<file path="src/rtl/vec_accum_reader.sv">
// vec_accum_reader: consumes an in-order index stream, reads each indexed
// element from a 1-cycle-latency memory and sums the values. Checks index
// ordering and stream length, then presents the sum with a one-cycle pulse.
//
// state   | meaning
// --------+---------------------------------------------------------------
// S_IDLE  | waiting for i_start; outputs from the previous run are held
// S_RUN   | accepting index beats and issuing memory reads
// S_DRAIN | two cycles letting the final reads return and accumulate
// S_DONE  | one cycle, o_valid high, o_sum final

module vec_accum_reader #(
    parameter int SIZE_ADDR = 8,
    parameter int SIZE_DATA = 32
) (
    input  logic                           i_clk,
    input  logic                           i_rst,
    input  logic [SIZE_ADDR-1:0]           i_num_elems,
    input  logic                           i_start,
    input  logic                           i_idx_valid,
    input  logic [SIZE_ADDR-1:0]           i_idx,
    input  logic                           i_idx_last,
    output logic                           o_rd_en,
    output logic [SIZE_ADDR-1:0]           o_rd_addr,
    input  logic [SIZE_DATA-1:0]           i_rd_data,
    output logic                           o_busy,
    output logic                           o_valid,
    output logic [SIZE_DATA+SIZE_ADDR-1:0] o_sum,
    output logic [SIZE_ADDR-1:0]           o_count,
    output logic                           o_err
);

    localparam int SUM_W = SIZE_DATA + SIZE_ADDR;

    typedef enum logic [1:0] {
        S_IDLE  = 2'd0,
        S_RUN   = 2'd1,
        S_DRAIN = 2'd2,
        S_DONE  = 2'd3
    } state_t;

    state_t               state;
    state_t               state_nxt;

    logic [SIZE_ADDR-1:0] num_elems_q;
    logic [SIZE_ADDR-1:0] exp_idx;
    logic [SIZE_ADDR-1:0] count_inc;
    logic                 drain_cnt;
    logic                 rd_pend;

    logic                 start_ok;
    logic                 beat_ok;
    logic                 seq_bad;
    logic                 over_len;
    logic                 short_len;

    assign start_ok  = (state == S_IDLE) && i_start;
    assign beat_ok   = (state == S_RUN) && i_idx_valid;
    assign count_inc = o_count + 1'b1;

    // A beat past the expected count and a last beat that lands on the wrong
    // count are both length errors; the stream is still fully processed.
    assign seq_bad   = (i_idx != exp_idx);
    assign over_len  = (o_count == num_elems_q);
    assign short_len = i_idx_last && (count_inc != num_elems_q);

    // State register
    always_ff @(posedge i_clk) begin
        if (i_rst) begin
            state <= S_IDLE;
        end else begin
            state <= state_nxt;
        end
    end

    // Next-state logic
    always_comb begin
        state_nxt = state;
        case (state)
            S_IDLE: begin
                if (i_start) begin
                    state_nxt = (i_num_elems == '0) ? S_DONE : S_RUN;
                end
            end
            S_RUN: begin
                if (i_idx_valid && i_idx_last) begin
                    state_nxt = S_DRAIN;
                end
            end
            S_DRAIN: begin
                if (drain_cnt == 1'b0) begin
                    state_nxt = S_DONE;
                end
            end
            S_DONE: begin
                state_nxt = S_IDLE;
            end
            default: begin
                state_nxt = S_IDLE;
            end
        endcase
    end

    // State-decoded outputs
    always_comb begin
        o_busy  = 1'b0;
        o_valid = 1'b0;
        case (state)
            S_RUN, S_DRAIN: begin
                o_busy = 1'b1;
            end
            S_DONE: begin
                o_busy  = 1'b1;
                o_valid = 1'b1;
            end
            default: begin
                o_busy  = 1'b0;
                o_valid = 1'b0;
            end
        endcase
    end

    // Drain timer: loaded with 1 on the last beat, DONE follows terminal count
    always_ff @(posedge i_clk) begin
        if (i_rst) begin
            drain_cnt <= 1'b0;
        end else if (beat_ok && i_idx_last) begin
            drain_cnt <= 1'b1;
        end else if ((state == S_DRAIN) && (drain_cnt != 1'b0)) begin
            drain_cnt <= drain_cnt - 1'b1;
        end
    end

    // Registered memory read port; address holds between beats
    always_ff @(posedge i_clk) begin
        if (i_rst) begin
            o_rd_en   <= 1'b0;
            o_rd_addr <= '0;
        end else begin
            o_rd_en <= beat_ok;
            if (beat_ok) begin
                o_rd_addr <= i_idx;
            end
        end
    end

    // Marks the cycle in which i_rd_data carries a requested element
    always_ff @(posedge i_clk) begin
        if (i_rst) begin
            rd_pend <= 1'b0;
        end else begin
            rd_pend <= o_rd_en;
        end
    end

    // Accumulator; wide enough that 2^SIZE_ADDR-1 maximal elements never wrap
    always_ff @(posedge i_clk) begin
        if (i_rst) begin
            o_sum <= '0;
        end else if (start_ok) begin
            o_sum <= '0;
        end else if (rd_pend) begin
            o_sum <= o_sum + SUM_W'(i_rd_data);
        end
    end

    // Beat bookkeeping: count, expected index (never resyncs) and sticky error
    always_ff @(posedge i_clk) begin
        if (i_rst) begin
            num_elems_q <= '0;
            exp_idx     <= '0;
            o_count     <= '0;
            o_err       <= 1'b0;
        end else if (start_ok) begin
            num_elems_q <= i_num_elems;
            exp_idx     <= '0;
            o_count     <= '0;
            o_err       <= 1'b0;
        end else if (beat_ok) begin
            exp_idx <= exp_idx + 1'b1;
            o_count <= count_inc;
            if (seq_bad || over_len || short_len) begin
                o_err <= 1'b1;
            end
        end
    end

endmodule
</file>
<file path="config.mk">
export PLATFORM = asap7
export DESIGN_NAME = vec_accum_reader
export DESIGN_NICKNAME = d
export VERILOG_FILES = /design/src/rtl/vec_accum_reader.sv
export SDC_FILE = /design/constraint.sdc
export NUM_CORES = 1
export LEC_CHECK = 0
export BUFFER_PORTS_ARGS = -buffer_cell BUFx3_ASAP7_75t_R
export CORE_AREA = 1.5 1.5 18.7 12.1
export CORNER = WC
export CTS_BUF_LIST = BUFx4_ASAP7_75t_R
export CTS_CLUSTER_DIAMETER = 50
export DETAILED_ROUTE_END_ITERATION = 8
export DIE_AREA = 0 0 20.2 13.6
export PLACE_DENSITY_LB_ADDON = 0.05
export SYNTH_ARGS = -nofsm -noshare
export SYNTH_HDL_FRONTEND = slang
export SYNTH_SLANG_ARGS = --single-unit
export TNS_END_PERCENT = 30
</file>
<file path="constraint.sdc">
# times in ps, capacitances in fF
create_clock -name i_clk -period 1380 [get_ports i_clk]
set_clock_uncertainty 20 [all_clocks]
set_input_delay 276 -clock i_clk [delete_from_list [all_inputs] [get_ports i_clk]]
set_output_delay 276 -clock i_clk [all_outputs]
set_load 2 [all_outputs]
</file>
After elaboration in Yosys (flattened, before gate mapping):

Index checks and enable logic that the tools add are counted.

* register bits after elaboration: 78
* logic and storage cells: 47
* output and inout port bits: 60
* input bits: 53

* equal/unequal tests: 9
* mux-type cells: 9
* $add $sub $neg: 4
* reductions and logical operators: 15

Operators by type and width (count)
* 40-bit by 32-bit adder with 40-bit output: 1
* 8-bit by 1-bit adder with 8-bit output (second input constant): 2
* 8-bit inequality test: 2
* 8-bit == test: 1
* 8-bit zero test: 1
* 2-bit two-way mux: 4
* 2-bit case mux with 4 select lines: 1
* 1-bit logical AND: 6
* 2-bit == test (second input constant): 2
* 1-bit two-way mux: 4
* 2-bit inequality test (second input constant): 2
* 3-bit AND reduction: 1
* 3-bit OR reduction: 1
* 2-bit by 1-bit == test with 1-bit output (second input constant): 1
* 2-bit zero test: 1
* 1-bit logical OR: 2
* 2-bit by 1-bit inequality test with 1-bit output (second input constant): 1
* 2-bit AND reduction: 1
* 2-bit nonzero test: 1
* 2-bit OR reduction: 1
* 1-bit subtractor (second input constant): 1

Logic depth before layout (Yosys ltp):

Gate-level depths: netlist of run 1.

* word-level depth: 5
* gate-level depth with buffers: 12
* depth with buffers taken out: 12

Worst setup path after synthesis of run 1:

No wires, ideal clock.

* kind: input to register
* start: in i_rd_data[11]
* end: reg o_sum[39]
* buffers on the path: 2
* arrival time: 722.9 ps
* required time: 1330.1 ps
* stages on the path: 10
* library setup time: 29.9 ps
* setup slack: 607.1 ps
* cells stage by stage: BUFx2 XNOR2x2 AND2x2 AND2x2 AO221x2 OR2x2 AO221x1 BUFx6f OR5x1 NAND3x1

* word-level cells in the longest chain between the ends: 1

RTL lines
* start, declared: RTL line 25 `input logic [SIZE_DATA-1:0] i_rd_data,`
* 40-bit by 32-bit adder with 40-bit output: RTL line 163 `o_sum <= o_sum + SUM_W'(i_rd_data);`
* end signal, assigned: RTL line 163
* end, declared: RTL line 28 `output logic [SIZE_DATA+SIZE_ADDR-1:0] o_sum,`

Every way passes these cells.
A chain may end at the register's enable or synchronous reset.

Final worst setup path of run 1:

* start: in i_idx_valid
* end: reg exp_idx[7]

* word-level cells in the longest chain between the ends: 1

RTL lines
* start, declared: RTL line 20 `input logic i_idx_valid,`
* 1-bit logical AND: RTL line 58 `assign beat_ok = (state == S_RUN) && i_idx_valid;`
* end signal, assigned: RTL line 180 `exp_idx <= exp_idx + 1'b1;`
* end, declared: RTL line 46 `logic [SIZE_ADDR-1:0] exp_idx;`

Every way passes these cells.

==> results.md, run 1 <==
- Status: finished, final reports clean
- Net count after synthesis: 854
- Die ar.: about 270 µm²
- Critical Path End Type: flip-flop
- Data arrival time of the worst path: 783 ps
- Post-Syn Area: about 96 µm²
- Worst-Skew Late Latency: 99 ps
- Number of max-cap violations: 0
- Fin crit period: ~730 ps
- Port Buffer Count: 112
- Largest net degree at the start of global routing: 33
- Mean Syn Cell Area: 0.120 µm²
- Share of cells above drive strength 1: 46.7%
- Placed Area: around 100 µm²
- Num rows: 38
- Routability cong.: 0.589
- Vias per cell: 7.59
- CTS Hold Bufs: 0
- Drt first-iter violations: 110
- DRC violations left: 0
- Via count: 7265
- Post-synthesis sequential area ratio: approximately a quarter
- Initial core utilization: between 50% and 60%
- Final Setup Violations: 0
- Pleak: 1530 nW
- Top FF cell, synth: DFFHQNx1
- Die Width: just over 20 µm
- Cell count after synthesis: 800
- CTS Buf Count: 9
- Placed Instances: 941
- Most frequent cells in the layout: BUFx3 (112), INVx1 (80), DFFHQNx1 (77)
- Clock sinks: around 80
- First-pass GRT wire length: 3320 µm
- DRT antenna net count: 0
- Post-synthesis async set-or-reset flop share: 0%
- Hold Path Class: flip-flop to flip-flop
- Post-CTS resize count: 0
- Post-route cell area: 106 µm²
- Fin crit share: 52.6%
- Post-synthesis cell type count: 45
- Crit path max fanout: 30
- Warnings from Yosys: 1
- FF+latch count, synth: 78
- Core ar.: 176 µm²
- CP required: approximately 1400 ps
- Max Clock Freq: 1380 MHz
- Routed Wire Length: 2120 µm
- Area growth, synth to finish: 10.2%
- DRT Pass-1 Iters: 4
- Slew Limit Headroom: 34.8%
- GRT Resource Usage Total: 9.27%
- Setup Fix Bufs, Post-CTS: 0
- CTS max path bufs: 2
- Die Y: between 10 and 15 µm
- Total congestion overflow: 0
- RSZ-0062 raised after global routing: false
- Wirelength per Cell: 2.21 µm
- CTS H-tree lvls: 3
- Final Slew Violations: 0
- Final Hold Viols: 0
- Ant diodes: 0
- Number of global-route vias before repair: between 6000 and 7000
- Peak supply drop: 0.509 mV
- CTS tree: done
- Final HPWL DP: between 1500 and 2000 µm
- Nets: between 900 and 1000
- Final std cells w/o fill: 957
- Worst setup SP type: input pin
- Clock Pin Slew Worst Setup and Hold Paths: 43 ps
- Least-Margin Pin Slew: 209 ps
- CTS Root Cell: BUFx4
- Final TNS setup: 0 ps
- Worst Setup Path Type: input pin to flip-flop
- PD cells: 1110 nW/µm²
- Most common cell after layout, fill and taps aside: BUFx3
- Hold Path Stages: 1
- R2R depth: 9
- I/O pins: 113
[stage by stage]
stage               setup WS [ps]  utilization [%]  hold slack (ps)  power [W]
CTS                           660             59.9             58.3   0.000118
floorplan                     607                -             57.7  0.0000804
global placement              564             59.0             59.9  0.0000859
detailed placement            555             59.0             60.3  0.0000862
global route                  648             59.9             64.0   0.000121
finish                        654             59.9             56.5   0.000117
[cells in the mapped netlist (7+ instances only)]
library cell  number  area (µm²)
OR2x2             24        2.10
AND3x1            50        4.37
OA211x2           34        3.97
AOI21x1           21        2.45
INVx1             80        3.50
OA21x2            16        1.63
XNOR2x2           54        8.66
AO21x1            32        2.80
DFFHQNx1          78        22.7
AND2x2            75        6.56
MAJx2             24        3.15
NOR2x1            17        1.49
NAND2x1           60        5.25
AND4x1            12        1.22
AO221x1            7        1.02
XOR2x2            29        4.65
OR4x1             16        1.63
BUFx2             42        3.06
OAI21x1           25        2.92
OR3x1             42        3.67
NAND3x1            7        1.12
[power breakdown]
group	internal [W]	total (W)	leakage, nW	switching, W
clock	0.0000122	0.0000334	26.0	0.0000211
sequential	0.0000548	0.0000570	201	0.00000200
combinational	0.0000132	0.0000270	1310	0.0000126
total	0.0000801	0.000117	1530	0.0000357
[sequential cells by signal, summed over array words and instances (netlist names)]
| signal | count |
|---|---|
| num_elems_q | 8 |
| o_rd_addr | 8 |
| state | 2 |
| o_rd_en | 1 |
| drain_cnt | 1 |
| rd_pend | 1 |
| exp_idx | 8 |
| o_err | 1 |
| o_sum | 40 |
| o_count | 8 |
[layout make-up]
cell class,count,area (µm²)
fillers,979,70.7
multi-input cells,583,64.9
flip-flops and latches,78,22.8
repair buffers,116,10.1
inverters,88,4.02
well taps,76,2.22
clock buffers,10,1.02
clock inverters,6,0.569
[layer usage]
metal / part of all wire, % / wire (µm) / up-vias / global-route usage (%)
M1: - / - / 2860 / -
M3: 40 / 842 / 423 / 15.5
M5: 3.5 / 75 / 0 / 2.15
M2: 46 / 970 / 3898 / 24.3
M4: 11 / 226 / 84 / 3.42
M7: 0 / 0 / - / 0
M6: 0 / 0 / 0 / 0
[worst paths after layout]
kind                             startpoint         end  slack (ps)
worst max register to register     state[1]  exp_idx[7]         713
worst min register to register      o_rd_en     rd_pend          57
worst min-delay path                o_rd_en     rd_pend          57
worst max-delay path            i_idx_valid  exp_idx[7]         654
[worst max-delay path, stage by stage]
cell and delay [ps]:
BUFx3 20, INVx1 14, OR3x1 45, BUFx2 84, OR3x1 79, OR2x2 49, OR3x1 62, OR3x1 58
XOR2x2 53, AND2x2 28
[cell families (layout without fill, tap and decap cells)]
kind of cell,Yosys count,in the layout,share of synthesized area [%]
AND/OR/NAND/NOR,317,317,30.6
AO/OA/AOI/OAI,158,158,19.7
buffers and inverters,139,220,8.57
XOR/XNOR,83,83,13.9
flip-flops,78,78,23.7
adder cells (fa/ha/maj),25,25,3.50
(Power assumes the default switching activity.)
==> inputs of run 2 (changes only) <==
--- a/config.mk
+++ b/config.mk
@@ -6,12 +6,12 @@
 export NUM_CORES = 1
 export LEC_CHECK = 0
 export BUFFER_PORTS_ARGS = -buffer_cell BUFx3_ASAP7_75t_R
-export CORE_AREA = 1.5 1.5 18.7 12.1
+export CORE_AREA = 1.5 1.5 18.8 12.2
 export CORNER = WC
 export CTS_BUF_LIST = BUFx4_ASAP7_75t_R
 export CTS_CLUSTER_DIAMETER = 50
 export DETAILED_ROUTE_END_ITERATION = 8
-export DIE_AREA = 0 0 20.2 13.6
+export DIE_AREA = 0 0 20.3 13.7
 export PLACE_DENSITY_LB_ADDON = 0.05
 export SYNTH_ARGS = -nofsm -noshare
 export SYNTH_HDL_FRONTEND = slang
==> constraint.sdc (replaced) <==
# times in ps, capacitances in fF
create_clock -name i_clk -period 620 [get_ports i_clk]
set_clock_uncertainty 20 [all_clocks]
set_input_delay 124 -clock i_clk [delete_from_list [all_inputs] [get_ports i_clk]]
set_output_delay 124 -clock i_clk [all_outputs]
set_load 2 [all_outputs]
==> run 2 against run 1 <==
  * Die area rose by 1.2%
  * Clock power rose by 150%
  * Highest routed layer unchanged
  * Combinational power rose by 130%
==> results.md, run 2 (synthesized netlist as in run 1, its figures left out) <==
- CTS Buf Count: 9 (unchanged)
- Crit path max fanout: 3 (was 30)
- CTS tree: done (unchanged)
- First-pass GRT wire length: 3430 µm (was 3320 µm)
- Most frequent cells in the layout: BUFx3 (115), INVx1 (80), DFFHQNx1 (77) (was BUFx3 (112), INVx1 (80), DFFHQNx1 (77))
- Number of global-route vias before repair: 6957 (was 6686)
- DRT Pass-1 Iters: 4 (unchanged)
- Routed Wire Length: 2180 µm (was 2120 µm)
- Critical Path End Type: flip-flop (unchanged)
- Slew Limit Headroom: 51.7% (was 34.8%)
- Clock sinks: 78 (unchanged)
- Layout fillers: 1013 (was 979)
- RSZ-0062 raised after global routing: true (was false)
- Placed Area: 109 µm² (was 104 µm²)
- Wirelength per Cell: 2.12 µm (was 2.21 µm)
- Initial core utilization: 52.7% (was 54.4%)
- Core ar.: 182 µm² (was 176 µm²)
- CP required: 678 ps (was 1437 ps)
- Peak supply drop: 1.27 mV (was 0.509 mV)
- CTS max path bufs: 2 (unchanged)
- Data arrival time of the worst path: 671 ps (was 783 ps)
- Die Y: 13.7 µm (was 13.6 µm)
- RR Startpoint: o_sum[0] (was state[1])
- Least-Margin Pin Slew: 154 ps (was 209 ps)
- Max Clock Freq: 1630 MHz
- I/O pins: 113 (unchanged)
- RR Endpoint: o_sum[34] (was exp_idx[7])
- Clock Pin Slew Worst Setup and Hold Paths: 47 ps (was 43 ps)
- Routability cong.: 0.582 (was 0.589)
- Nets: 998 (was 930)
- Max reg flops: 40 (unchanged)
- Hold Path Class: input pin to flip-flop (was flip-flop to flip-flop)
- PD cells: 2430 nW/µm² (was 1110 nW/µm²)
- Worst setup SP type: flip-flop (was input pin)
- Share of cells above drive strength 1: 50.7% (was 46.7%)
- Port Buffer Count: 112 (unchanged)
- Vias per cell: 7.37 (was 7.59)
- Area growth, synth to finish: 16.6% (was 10.2%)
- Final Slew Violations: 0 (unchanged)
- Hold Crit Endpoint: state[0] (was rd_pend)
- Drt first-iter violations: 148 (was 110)
- Fin crit share: 98.9%
- Final Setup Violations: 0 (unchanged)
- Storage element area: 22.8 µm² (unchanged)
- CTS H-tree lvls: 3 (unchanged)
- Power consumption: 0.000271 W (was 0.000117 W)
- Hold Path Stages: 2 (was 1)
- Worst Setup Path Type: flip-flop to flip-flop (was input pin to flip-flop)
- Worst-Skew Late Latency: 101 ps (was 99 ps)
- Multi-input logic area: 64.9 µm² (about the same)
- Hold Crit Start: i_rst (was o_rd_en)
- Num rows: 39 (was 38)
- DRC violations left: 0 (unchanged)
- Largest net degree at the start of global routing: 44 (was 33)
- Post-route cell area: 112 µm² (was 106 µm²)
- Final HPWL DP: 1760 µm (was 1690 µm)
- Final Hold Viols: 0 (unchanged)
- R2R depth: 12 (was 9)
- Fin crit period: 613 ps
- Most flop-heavy register: o_sum (unchanged)
- Final TNS setup: 0 ps (unchanged)
- GRT Resource Usage Total: 9.31% (was 9.27%)
- Die ar.: 278 µm² (was 275 µm²)
- Total congestion overflow: 0 (unchanged)
- Most common cell after layout, fill and taps aside: BUFx3 (unchanged)
- Final hold slack: 19.8 ps (was 56.5 ps)
- Pleak: 1650 nW (was 1530 nW)
- Finished Core Util: 61.4% (was 59.9%)
- DRT antenna net count: 0 (unchanged)
- Ant diodes: 0 (unchanged)
- Status: finished, final reports clean (unchanged)
- Worst R2R Setup Slack: 7 ps (was 713 ps)
- Die Width: 20.3 µm (was 20.2 µm)
- Via count: 7572 (was 7265)
- CTS Hold Bufs: 0 (unchanged)
- Number of max-cap violations: 0 (unchanged)
- CTS Root Cell: BUFx4 (unchanged)
## run 2: changes by cell type in the layout (fill, tap and decap cells not counted), moves of 2 or more
cell and change:
BUFx2 +62, CKINVDCx8 +2, BUFx3 +3, INVx4 -2, BUFx5 +2
## run 2: per-layer routing
layer / vias up / track usage [%] / wire (µm)
M1: 2996 / - / -
M2: 4052 / 24.6 / 971
M3: 447 / 16.0 / 907
M4: 77 / 2.73 / 227
M5: 0 / 2.40 / 69
M6: 0 / 0 / 0
M7: - / 0 / 0
## run 2: what timing repair did
action,4_1_cts,5_1_grt
endpoints found under the setup margin,1,12
gates cloned,0,0
pin swaps,0,15
resized for setup,0,2
setup buffers,1,6
## run 2: through the flow
| step | worst slack (ps) | instances |
|---|---|---|
| final | 6.52 | 1027 |
| after global routing | -12.2 | 1027 |
| after CTS | 2.57 | 1021 |
| after detailed placement | -26.7 | 1004 |
| after global placement | -22.1 | 1004 |
| after floorplan | 7.85 | 800 |
## run 2: cell type report
cell class	instances	area share (%)
timing repair buffer	184	13.6
inverter	88	3.60
tap	78	2.04
sequential	78	20.4
clock inverter	7	1.47
multi-input combinational	583	58.1
clock buffer	9	0.822
## run 2: how the worst max path moves through the flow
| stage | startpoint | end | slack [ps] | depth (start not counted) |
|---|---|---|---|---|
| 2_1_floorplan | i_rd_data[11] | o_sum[39] | 8 | 10 |
| 3_3_place_gp | i_rd_data[0] | o_sum[22] | -22 | 12 |
| 3_5_place_dp | i_rd_data[0] | o_sum[32] | -27 | 12 |
| 4_1_cts | o_sum[0] | o_sum[32] | 3 | 12 |
| 5_1_grt | o_sum[0] | o_sum[34] | -12 | 12 |
| 6_report | o_sum[0] | o_sum[34] | 7 | 12 |
## run 2: report_power, final
part	total (W)	leakage, nW	internal (W)	switching (W)
Sequential	0.000126	201	0.000122	0.00000401
Combinational	0.0000624	1420	0.0000318	0.0000292
Clock	0.0000829	30.8	0.0000285	0.0000544
Total	0.000271	1650	0.000182	0.0000876
## run 2: worst max-delay path: stages, from the launching register on
cell and delay (ps):
DFFHQNx1 96, INVx1 25, AND2x2 36, FAx1 40, AO221x1 68, AO31x2 38, AO21x1 40, AO31x2 35
AO21x1 36, AO21x1 41, AO21x1 42, XNOR2x2 46, AND2x2 28
